File: config.mk
export PLATFORM = ihp-sg13g2
export DESIGN_NAME = seq_divider
export DESIGN_NICKNAME = d
export VERILOG_FILES = /design/src/rtl/seq_divider.sv
export SDC_FILE = /design/constraint.sdc
export NUM_CORES = 1
export LEC_CHECK = 0
export CAP_MARGIN = 10
export CORE_MARGIN = 24
export CORE_UTILIZATION = 55
export DETAILED_ROUTE_END_ITERATION = 10
export DONT_BUFFER_PORTS = 1
export GPL_ROUTABILITY_DRIVEN = 0
export PLACE_DENSITY = 0.8
export SLEW_MARGIN = 20
export SYNTH_ARGS = -nofsm -noshare
export SYNTH_HDL_FRONTEND = slang
export SYNTH_SLANG_ARGS = --single-unit
export TNS_END_PERCENT = 20
File: constraint.sdc
create_clock -name clk -period 1.77 [get_ports clk]
set_input_delay 0.0885 -clock clk [delete_from_list [all_inputs] [get_ports clk]]
set_output_delay 0.0885 -clock clk [all_outputs]
set_load 0.03 [all_outputs]
File: src/rtl/seq_divider.sv
// -----------------------------------------------------------------------------
// seq_divider
//
// Multi-cycle 4-bit restoring divider with signed and unsigned modes.
// A start pulse in IDLE captures the operands. The divider then runs one
// shift-subtract step per clock for four clocks (CALC). A single FIX cycle
// applies the result signs. DONE then pulses for one cycle.
// A zero divisor skips CALC/FIX and goes straight to DONE.
//
// Ports
//   clk        rising-edge clock
//   rst        synchronous active-high reset (priority over start)
//   start      division request, honoured only in IDLE
//   S          1 = signed two's-complement operands, 0 = unsigned
//   i1         dividend (4 bits)
//   i2         divisor  (4 bits)
//   quotient   result quotient, held until the next accepted start
//   remainder  result remainder, held until the next accepted start
//   busy       high in CALC and FIX
//   done       one-cycle pulse in DONE: results valid
//   dbz        divide-by-zero flag for the last result
//   ovf        signed-overflow flag for the last result (-8 / -1)
// -----------------------------------------------------------------------------
module seq_divider (
  input  logic       clk,
  input  logic       rst,
  input  logic       start,
  input  logic       S,
  input  logic [3:0] i1,
  input  logic [3:0] i2,
  output logic [3:0] quotient,
  output logic [3:0] remainder,
  output logic       busy,
  output logic       done,
  output logic       dbz,
  output logic       ovf
);

  typedef enum logic [1:0] {
    IDLE = 2'd0,
    CALC = 2'd1,
    FIX  = 2'd2,
    DONE = 2'd3
  } state_t;

  state_t state, state_next;

  // Operation context captured at the accepted start edge.
  logic       sgn;        // signed mode for the operation in progress
  logic       neg_a;      // dividend was negative (signed mode only)
  logic       neg_b;      // divisor was negative (signed mode only)
  logic       ovf_case;   // operands were exactly -8 / -1 in signed mode
  logic [3:0] mag_b;      // divisor magnitude
  logic [3:0] dvd;        // dividend magnitude, shifted out MSB-first
  logic [3:0] prem;       // partial remainder carried between steps
  logic [3:0] qacc;       // quotient bits, shifted in LSB-first
  logic [1:0] count;      // iteration count within CALC

  // Operand magnitudes at the input. In signed mode, a negative value is
  // replaced by its two's complement. -8 maps to 4'b1000, which is +8 read
  // as unsigned, so the unsigned datapath handles it correctly.
  logic [3:0] mag_a_in;
  logic [3:0] mag_b_in;
  logic       start_dbz;

  // One restoring step.
  logic [4:0] shifted;
  logic [4:0] diff;
  logic [3:0] prem_step;
  logic       q_bit;

  // Sign correction applied in FIX.
  logic [3:0] q_fix;
  logic [3:0] r_fix;

  always_comb begin
    mag_a_in  = (S && i1[3]) ? 4'd0 - i1 : i1;
    mag_b_in  = (S && i2[3]) ? 4'd0 - i2 : i2;
    start_dbz = (i2 == 4'd0);
  end

  // The partial remainder stays below the divisor. The shifted value is
  // therefore less than twice the divisor, so shifted - divisor lies in
  // -15..14 and fits a 5-bit two's-complement word. Bit 4 is the sign of
  // the trial subtraction.
  always_comb begin
    shifted   = {prem, dvd[3]};
    diff      = shifted - {1'b0, mag_b};
    q_bit     = ~diff[4];
    prem_step = q_bit ? diff[3:0] : shifted[3:0];
  end

  // The divider produces magnitudes. The quotient truncates toward zero.
  // The remainder takes the sign of the dividend.
  always_comb begin
    q_fix = (sgn && (neg_a ^ neg_b)) ? 4'd0 - qacc : qacc;
    r_fix = (sgn && neg_a)           ? 4'd0 - prem : prem;
  end

  // ---------------------------------------------------------------------------
  // FSM: state register
  // ---------------------------------------------------------------------------
  // NOTE: every clocked block uses non-blocking (<=) assignments. All flops
  // then update from values sampled at the same edge, whatever the block order.
  always_ff @(posedge clk) begin
    if (rst) state <= IDLE;
    else     state <= state_next;
  end

  // ---------------------------------------------------------------------------
  // FSM: next-state logic
  // ---------------------------------------------------------------------------
  // NOTE: state_next gets a default before the case statement. Every path
  // therefore assigns it, and no latch is inferred.
  always_comb begin
    state_next = state;
    unique case (state)
      IDLE: begin
        if (start) state_next = start_dbz ? DONE : CALC;
      end
      CALC: begin
        if (count == 2'd3) state_next = FIX;
      end
      FIX:  state_next = DONE;
      DONE: state_next = IDLE;
      default: state_next = IDLE;
    endcase
  end

  // ---------------------------------------------------------------------------
  // FSM: outputs decoded from state
  // ---------------------------------------------------------------------------
  always_comb begin
    busy = 1'b0;
    done = 1'b0;
    unique case (state)
      CALC, FIX: busy = 1'b1;
      DONE:      done = 1'b1;
      default:   ;
    endcase
  end

  // ---------------------------------------------------------------------------
  // Datapath
  // ---------------------------------------------------------------------------
  always_ff @(posedge clk) begin
    if (rst) begin
      sgn       <= 1'b0;
      neg_a     <= 1'b0;
      neg_b     <= 1'b0;
      ovf_case  <= 1'b0;
      mag_b     <= 4'd0;
      dvd       <= 4'd0;
      prem      <= 4'd0;
      qacc      <= 4'd0;
      count     <= 2'd0;
      quotient  <= 4'd0;
      remainder <= 4'd0;
      dbz       <= 1'b0;
      ovf       <= 1'b0;
    end else begin
      unique case (state)
        IDLE: begin
          if (start) begin
            sgn      <= S;
            neg_a    <= S & i1[3];
            neg_b    <= S & i2[3];
            ovf_case <= S && (i1 == 4'b1000) && (i2 == 4'b1111);
            mag_b    <= mag_b_in;
            dvd      <= mag_a_in;
            prem     <= 4'd0;
            qacc     <= 4'd0;
            count    <= 2'd0;
            ovf      <= 1'b0;
            dbz      <= start_dbz;
            // A zero divisor returns the fixed pattern immediately.
            if (start_dbz) begin
              quotient  <= 4'hF;
              remainder <= i1;
            end
          end
        end
        CALC: begin
          prem  <= prem_step;
          qacc  <= {qacc[2:0], q_bit};
          dvd   <= {dvd[2:0], 1'b0};
          count <= count + 2'd1;
        end
        FIX: begin
          // -8 / -1 yields +8. That value wraps to 4'b1000, which is the
          // required overflow result, so only the flag needs setting here.
          quotient  <= q_fix;
          remainder <= r_fix;
          ovf       <= ovf_case;
        end
        default: ;
      endcase
    end
  end

endmodule

==> results of run 1 <==
-- per-stage QoR --
stage,std cells,area [um^2],power [mW]
after floorplan,277,3950,1.25
after global placement,275,3890,1.26
after detailed placement,275,3890,1.27
after CTS,294,4120,1.67
after global routing,298,4150,1.73
final,298,4150,1.66
-- synth_stat cells (5+ instances only) --
| cell type | number | area [um^2] |
|---|---|---|
| dfrbpq_1 | 34 | 1670 |
| nand2b_1 | 5 | 45.4 |
| a21oi_1 | 13 | 118 |
| buf_1 | 7 | 50.8 |
| inv_1 | 10 | 54.4 |
| nor3_1 | 19 | 172 |
| a221oi_1 | 8 | 116 |
| nand4_1 | 5 | 54.4 |
| a22oi_1 | 12 | 130 |
| nor2_1 | 26 | 189 |
| nand3_1 | 9 | 81.6 |
| a21o_1 | 5 | 63.5 |
| o21ai_1 | 12 | 109 |
| nor2b_1 | 10 | 90.7 |
| and2_1 | 6 | 54.4 |
| xnor2_1 | 11 | 160 |
| nand2_1 | 26 | 189 |
-- worst max-delay path, delay by kind of cell (launching register included) --
| kind | cells | cell delay, ns |
|---|---|---|
| AOI/OAI and AO/OA | 3 | 0.72 |
| DFF | 1 | 0.20 |
| and+or+nand+nor | 2 | 0.30 |
-- layer usage --
| metal | share of wire, % | track usage [%] |
|---|---|---|
| Metal4 | 6.3 | 0.214 |
| Metal5 | 0 | 0 |
| Metal2 | 51 | 15.0 |
| Metal3 | 43 | 8.50 |
-- kinds of logic (layout without fill, tap and decap cells) --
group           count (synthesis)  count (layout)  synth area share [%]
compound gates                 51              51                  14.9
xor+xnor                       14              14                  5.48
buf+inv                        21              42                  4.74
flops                          34              34                  44.9
mux                             3               3                  1.47
other cells                     1              34                 0.196
simple gates                  120             120                  28.4
-- power breakdown --
group | switching (mW) | total [mW] | internal [mW]
Clock | 0.196 | 0.393 | 0.197
Sequential | 0.0283 | 1.11 | 1.08
Combinational | 0.0970 | 0.163 | 0.0655
-- path summary, 6_finish.rpt --
kind	endpoint	cells after the start	slack, ns
worst min register to register	ovf_case	2	0.31
worst max register to register	prem[1]	5	0.42
worst min-delay path	quotient[0]	3	0.02
worst max-delay path	prem[1]	5	0.42
-- flip-flops by register name, summed over array words and instances (netlist names) --
register / count
remainder: 4
ovf: 1
dbz: 1
ovf_case: 1
qacc: 4
sgn: 1
quotient: 4
prem: 4
state: 2
dvd: 4
neg_a: 1
neg_b: 1
count: 2
mag_b: 4
-- area by class of cell --
| class | count | area share (%) |
|---|---|---|
| multi-input cells | 188 | 44.8 |
| flip-flops and latches | 34 | 40.1 |
| tie cells | 34 | 5.94 |
| repair buffers | 17 | 3.85 |
| clock buffers | 9 | 3.15 |
| inverters | 10 | 1.31 |
| clock inverters | 6 | 0.787 |
==> impl_metrics.yaml, run 1 <==
routing:
  drt_iter0_markers: 164
  metal4_length_um: 445
  remaining_drc_errors: 0
  ant_nets: 0
  wl_um: 7040
  vias_per_cell: 6.16
  dr_wl_metal3_um: 3020
  wl_per_cell_um: 23.6
  metal2_length_um: 3570
  vias: 1837
  first_pass_iters: 5
synthesis:
  avgSynthCellArea_um2: 15.2
  synth_cells: 244
  synth-warning-count: 1
  synth-seq-cells: 34
  synth_cell_types: 33
  synth-seq-area-share_pct: 44.9
  synth_ff_type: "dfrbpq_1"
  netlist_area_mm2: 0.00371
global_routing:
  grt_max_degree: 29
  first_global_vias: 1800
  antenna_found_initial: 0
  overflow: 0
  grt_pass1_wl_um: 11100
  grt.total_usage_pct: 5.73
finish:
  fillerInstances: 367
  diodes: 0
  nNetsFinal: 306
  drive_gt1_share_pct: 4.70
  multi_input_area_mm2: 0.00186
  areaGrowthSynthToFinish_pct: 11.9
  fin_util_pct: 63.7
  layout_common_cells: "34 x dfrbpq_1, 34 x tiehi, 26 x nor2_1, 26 x nand2_1, 19 x nor3_1"
  register_area_mm2: 0.00167
place:
  post-place-ws_ns: 0.452
  port_buffers: 0
  post-dp-hpwl_um: 5230
timing:
  hold-worst-slack_ns: 0.0224
  fin_skew_ns: 0.00798
  fin_ws_ns: 0.415
  finalCritPeriodShare_pct: 76.5
  fin_crit_ns: 1.35
  finalSetupViolations: 0
  setup-tns-final_ns: 0
  max_freq_mhz: 738
  maxSlewViolCount: 0
  hold_viol_final: 0
  fanout_violations: 0
  worst_slew_pin_slew_ns: 0.413
  relSlewSlack_pct: 83.5
  rsz0062_at_grt: "no"
floorplan:
  ios: 24
  fp.dieW_um: 130
  taps: 0
  die_h_um: 130
  dieArea_mm2: 0.0169
  initial_core_util_pct: 56.9
  rows: 21
  core-area_mm2: 0.00652
clock_tree:
  cts-resized-gates: 0
  cts-root-buf: "buf_4"
  cts_buffers: 9
  cts_setup_buffers: 0
  cts_tree: "built"
  cts_hold_buf: 4
  clockBufferDepth: 2
  clkSinkCount: 34
  h-tree-depth: 3
  clkTransAtPathRegs_ns: 0.05
  clk_latency_ns: 0.22
worst_setup_path:
  critical_path_peak_fanout: 7
  crit_type: "reg2reg"
  critPathLaunchType: "flip-flop"
  crit_required_ns: 1.85
  critPathSlowestCell: "a221oi_1"
  end_kind: "flip-flop"
  r2r-start: "mag_b[0]"
  crit_chain: "nor2b_1, a21oi_1, a221oi_1, a21o_1, nand4_1"
  critPathLaunch: "mag_b[0]"
  slowest_delay_ns: 0.38
  crit_arrival_ns: 1.44
run_status:
  outcome: "complete, no violations"
job:
  cap_violations: 0
pwr:
  p_per_area_mw_per_mm2: 401
  p_leak_nw: 158
  ir_drop_uv: 2710
min_path:
  hold_class: "in2reg"
  hold_start: "rst"
(Power assumes the default switching activity.)
==> run 2, diff against run 1 <==
--- a/config.mk
+++ b/config.mk
@@ -5,13 +5,14 @@
 export SDC_FILE = /design/constraint.sdc
 export NUM_CORES = 1
 export LEC_CHECK = 0
+export ABC_AREA = 1
 export CAP_MARGIN = 10
 export CORE_MARGIN = 24
 export CORE_UTILIZATION = 55
 export DETAILED_ROUTE_END_ITERATION = 10
 export DONT_BUFFER_PORTS = 1
 export GPL_ROUTABILITY_DRIVEN = 0
-export PLACE_DENSITY = 0.8
+export PLACE_DENSITY = 0.83
 export SLEW_MARGIN = 20
 export SYNTH_ARGS = -nofsm -noshare
 export SYNTH_HDL_FRONTEND = slang
==> constraint.sdc (replaced) <==
create_clock -name clk -period 1.2 [get_ports clk]
set_input_delay 0.06 -clock clk [delete_from_list [all_inputs] [get_ports clk]]
set_output_delay 0.06 -clock clk [all_outputs]
set_load 0.03 [all_outputs]
==> run 2 against run 1 <==
Net effect: the run now ends with negative hold slack unresolved; fmax grew 16%; flip-flop and latch count did not move; first-iteration DRC count is 22% higher; via count down 7.5%; clock power is 45% higher; critical path type unchanged; highest routed layer unchanged.
==> impl_metrics.yaml, run 2 <==
global_routing:
  grt.total_usage_pct: 6.08
  first_global_vias: 1662
  overflow: 0
  grt_pass1_wl_um: 10500
  antenna_found_initial: 0
  grt_max_degree: 26
clock_tree:
  h-tree-depth: 3
  clkTransAtPathRegs_ns: 0.04
  clk_latency_ns: 0.22
  clockBufferDepth: 2
  cts_tree: "built"
  clkSinkCount: 34
  cts-root-buf: "buf_4"
  cts_buffers: 9
routing:
  first_pass_iters: 4
  drt_iter0_markers: 200
  ant_nets: 0
  wl_per_cell_um: 22.9
  vias_per_cell: 5.80
  wl_um: 6700
  vias: 1699
  remaining_drc_errors: 0
worst_setup_path:
  end_kind: "flip-flop"
  r2r_slack_ns: 0.03
  critPathLaunchType: "flip-flop"
  crit_required_ns: 1.30
  critical_path_peak_fanout: 7
  crit_arrival_ns: 1.26
  crit_type: "reg2reg"
pwr:
  p_leak_nw: 120
  p_per_area_mw_per_mm2: 708
  power_mw: 2.83
  ir_drop_uv: 9700
floorplan:
  rows: 19
  ios: 24
  taps: 0
  initial_core_util_pct: 59.6
  fp.dieW_um: 126
  core-area_mm2: 0.00558
  dieArea_mm2: 0.0158
  die_h_um: 126
timing:
  max_freq_mhz: 858
  finalSetupViolations: 0
  hold_viol_final: 23
  fin_crit_ns: 1.17
  relSlewSlack_pct: 92.1
  hold-worst-slack_ns: -0.109
  worst_slew_pin_slew_ns: 0.199
  rsz0062_at_grt: "yes"
  maxSlewViolCount: 0
  finalCritPeriodShare_pct: 97.1
  fanout_violations: 0
  fin_skew_ns: 0.00659
place:
  port_buffers: 0
  post-dp-hpwl_um: 4730
  place_inst: 263
synthesis:
  synth-warning-count: 1
  netlist.area_leader.share_pct: 50.1
  synth_area_leader_cell: "dfrbpq_1"
  synth-seq-area-share_pct: 50.1
  synth_cells: 222
  ys_top_cells_by_count: "34 x dfrbpq_1, 28 x a21oi_1, 25 x nor2_1"
  yosys-top-cells-area: "dfrbpq_1 50%, a21oi_1 7.6%, o21ai_1 6.3%, nor2_1 5.5%, nand2_1 5.0%"
  synth_cell_types: 24
  yosysMostFrequentCell: "dfrbpq_1"
  avgSynthCellArea_um2: 15.0
  synth_ff_type: "dfrbpq_1"
  synth-seq-cells: 34
  netlist_area_mm2: 0.00333
finish:
  diodes: 0
  fin_cells: 293
  final_common_cell: "tiehi"
  layout_common_cells: "34 x tiehi, 29 x dfrbpq_1, 28 x inv_1"
  nNetsFinal: 301
  drive_gt1_share_pct: 11.6
  areaGrowthSynthToFinish_pct: 19.9
min_path:
  hold_class: "in2reg"
run_status:
  outcome: "finished, violations left"
  violations: "negative hold slack"
job:
  cap_violations: 0
## run 2: power by group
group | internal, mW | total, mW | switching, mW
combinational | 0.213 | 0.515 | 0.302
clock | 0.290 | 0.568 | 0.279
sequential | 1.67 | 1.74 | 0.0759
## run 2: cells by family (layout without fill, tap and decap cells)
kind of cell	after synthesis	count (layout)	synth area share, %
other	1	34	0.218
XOR/XNOR	11	11	4.80
flip-flops	34	34	50.1
AO/OA/AOI/OAI	66	66	19.4
AND/OR/NAND/NOR	79	79	20.0
buffers and inverters	31	69	5.51
## run 2: layout make-up
type,count,area [um^2]
timing repair buffer,28,276
clock inverter,6,32.7
multi-input combinational,156,1480
sequential,34,1670
clock buffer,9,131
fill,267,1590
tie,34,247
inverter,26,149
## run 2: repair_timing
item,in CTS,in global routing
hold buffers,5,1
setup endpoints to repair,0,9
resized for setup,0,12
endpoints found under the hold margin,27,23
setup buffers,0,9
## run 2: worst paths after layout
| path | start | endpoint | depth (start not counted) |
|---|---|---|---|
| setup / recovery | mag_b[0] | prem[0] | 12 |
| hold / removal | rst | dvd[3] | 1 |
| setup reg to reg | mag_b[0] | prem[0] | 12 |
| hold reg to reg | dvd[1] | dvd[1] | 2 |
## run 2: metrics by stage
stage / util, % / setup TNS (ns) / hold WS, ns / instance area, um^2 / setup slack [ns]
finish: 71.4 / 0 / -0.109 / 3990 / 0.0345
global route: 71.4 / -0.259 / -0.122 / 3990 / -0.0816
CTS: 69.3 / 0 / -0.112 / 3870 / 0.00666
detailed placement: 64.9 / 0 / 0.126 / 3630 / 0.0218
global placement: 64.9 / 0 / 0.129 / 3630 / 0.0906
floorplan: - / 0 / 0.174 / 3570 / 0.159
## run 2: per-layer routing
metal,up-vias,wire [um],GRT usage [%]
Metal1,877,-,-
Metal2,738,3500,15.5
Metal5,-,0,0
Metal3,84,2750,9.29
Metal4,0,449,0.265
## run 2: critical path, stage by stage, from the launching register on
cell and delay (ns):
dfrbpq_2 0.20, inv_2 0.03, nor2_2 0.03, o21ai_1 0.12, nand2_1 0.09, nand2_2 0.05, nand2_2 0.06, nand3_1 0.06
nand2_2 0.11, buf_1 0.10, nand3_1 0.04, nand3_1 0.08, a21oi_1 0.07
==> run 3, diff against run 2 <==
--- a/config.mk
+++ b/config.mk
@@ -12,7 +12,7 @@
 export DETAILED_ROUTE_END_ITERATION = 10
 export DONT_BUFFER_PORTS = 1
 export GPL_ROUTABILITY_DRIVEN = 0
-export PLACE_DENSITY = 0.83
+export PLACE_DENSITY_LB_ADDON = 0.05
 export SLEW_MARGIN = 20
 export SYNTH_ARGS = -nofsm -noshare
 export SYNTH_HDL_FRONTEND = slang
==> run 3 against run 2 <==
Net effect: the flow still finishes with violations (negative hold slack); first-iteration DRC count down 62%; flip-flop and latch count is the same; fmax is 0.24% lower; largest power group unchanged; highest routed layer unchanged.
==> impl_metrics.yaml, run 3 (synthesis gave the netlist of run 2 again) <==
run_status:
  outcome: "finished, violations left"
  violations: "negative hold slack"
worst_setup_path:
  crit_type: "reg2reg"
  rr_endpoint: "prem[2]"
  end_kind: "flip-flop"
  critical_path_peak_fanout: 3
  slowest_delay_ns: 0.18
  r2r_slack_ns: 0.03
  critPathTopFamily: "buffers and inverters"
  crit_top_cell: "buf_1"
  critPathLaunchType: "flip-flop"
  crit_arrival_ns: 1.28
  r2r_cells: 12
  crit_chain: "inv_2, nor2_2, o21ai_1, buf_1, buf_1, buf_1, buf_1, buf_1, xnor2_1, a21oi_2, o21ai_1, a21oi_1"
  critPathSlowestCell: "dfrbpq_1"
  crit_required_ns: 1.31
  r2r-start: "mag_b[1]"
  critPathLaunch: "mag_b[1]"
  path_buf_inv: 6
place:
  place_inst: 267
  port_buffers: 0
  post-place-ws_ns: 0.0452
  post-dp-hpwl_um: 4660
timing:
  worst_slew_pin_slew_ns: 0.221
  rsz0062_at_grt: "yes"
  fin_crit_ns: 1.17
  fin_ws_ns: 0.0317
  maxSlewViolCount: 0
  relSlewSlack_pct: 91.2
  fanout_violations: 0
  hold-worst-slack_ns: -0.115
  hold_viol_final: 23
  finalCritPeriodShare_pct: 97.4
  finalSetupViolations: 0
  max_freq_mhz: 856
  fin_skew_ns: 0.00517
floorplan:
  dieArea_mm2: 0.0158
  die_h_um: 126
  initial_core_util_pct: 59.6
  rows: 19
  ios: 24
  taps: 0
  fp.dieW_um: 126
  core-area_mm2: 0.00558
pwr:
  p_leak_nw: 114
  p_per_area_mw_per_mm2: 712
  ir_drop_uv: 8220
min_path:
  hold_end: "prem[3]"
  holdPathStages: 1
  hold_start: "rst"
  hold_class: "in2reg"
finish:
  drive_gt1_share_pct: 10.4
  layout_common_cells: "34 x tiehi, 31 x dfrbpq_1, 29 x inv_1"
  final_common_cell: "tiehi"
  diodes: 0
  nNetsFinal: 307
  fin_cells: 299
  areaGrowthSynthToFinish_pct: 21.3
routing:
  metal4_length_um: 137
  metal2_length_um: 3220
  wl_per_cell_um: 21.2
  vias: 1631
  remaining_drc_errors: 0
  drt_iter0_markers: 77
  vias_per_cell: 5.45
  dr_wl_metal3_um: 2970
  first_pass_iters: 4
  wl_um: 6330
  ant_nets: 0
clock_tree:
  cts_buffers: 9
  cts_hold_buf: 6
  clkTransAtPathRegs_ns: 0.04
  h-tree-depth: 3
  clkSinkCount: 34
  clockBufferDepth: 2
  cts_tree: "built"
  cts-root-buf: "buf_4"
  clk_latency_ns: 0.22
global_routing:
  use_metal4_pct: 0
  grtUsagemetal2_pct: 14.0
  antenna_found_initial: 0
  metal3_usage_pct: 10.0
  grt.total_usage_pct: 5.90
  top_usage_layer: "Metal2"
  first_global_vias: 1687
  grt_max_degree: 26
  overflow: 0
  grt_pass1_wl_um: 10300
job:
  cap_violations: 0
-- run 3: routing by layer --
metal,share of wire [%],vias to the layer above
Metal2,51,709
Metal1,-,888
Metal4,2.2,0
Metal3,47,34
Metal5,0,-
-- run 3: area by class of cell --
cell class                      count  area (um^2)
Sequential cell                    34         1670
Clock buffer                        9          131
Multi-Input combinational cell    156         1490
Fill cell                         273         1550
Clock inverter                      6         32.7
Inverter                           26          147
Tie cell                           34          247
Timing Repair Buffer               34          319
-- run 3: repair_timing --
item	in CTS	in global routing
setup endpoints to repair	0	5
gates resized for setup	0	8
hold endpoints to repair	28	23
setup buffers	0	11
-- run 3: per-stage QoR --
stage,setup TNS (ns),power [mW],instance area (um^2),hold slack [ns],util [%]
6_report,0,2.87,4040,-0.115,72.3
5_1_grt,-0.285,3.01,4040,-0.130,72.3
4_1_cts,0,2.77,3920,-0.116,70.2
3_5_place_dp,0,2.19,3660,0.126,65.6
3_3_place_gp,0,2.18,3660,0.126,65.6
2_1_floorplan,0,2.06,3570,0.174,-
-- run 3: worst reg2reg max path, stage by stage, from the launching register on --
cell and delay, ns:
dfrbpq_1 0.18, inv_2 0.04, nor2_2 0.04, o21ai_1 0.11, buf_1 0.10, buf_1 0.07, buf_1 0.06, buf_1 0.06
buf_1 0.07, xnor2_1 0.11, a21oi_2 0.09, o21ai_1 0.06, a21oi_1 0.08
-- run 3: worst max-delay path by stage --
| stage | endpoint | cells after the start | slack [ns] |
|---|---|---|---|
| 6_report | prem[2] | 12 | 0.03 |
| 5_1_grt | prem[2] | 12 | -0.09 |
| 4_1_cts | prem[2] | 11 | 0.01 |
| 3_5_place_dp | prem[2] | 11 | 0.05 |
| 3_3_place_gp | prem[1] | 11 | 0.1 |
| 2_1_floorplan | prem[0] | 12 | 0.16 |
-- run 3: power breakdown --
| part | switching, mW | internal (mW) |
|---|---|---|
| Combinational | 0.320 | 0.241 |
| Clock | 0.285 | 0.290 |
| Sequential | 0.0719 | 1.67 |
| Total | 0.677 | 2.20 |
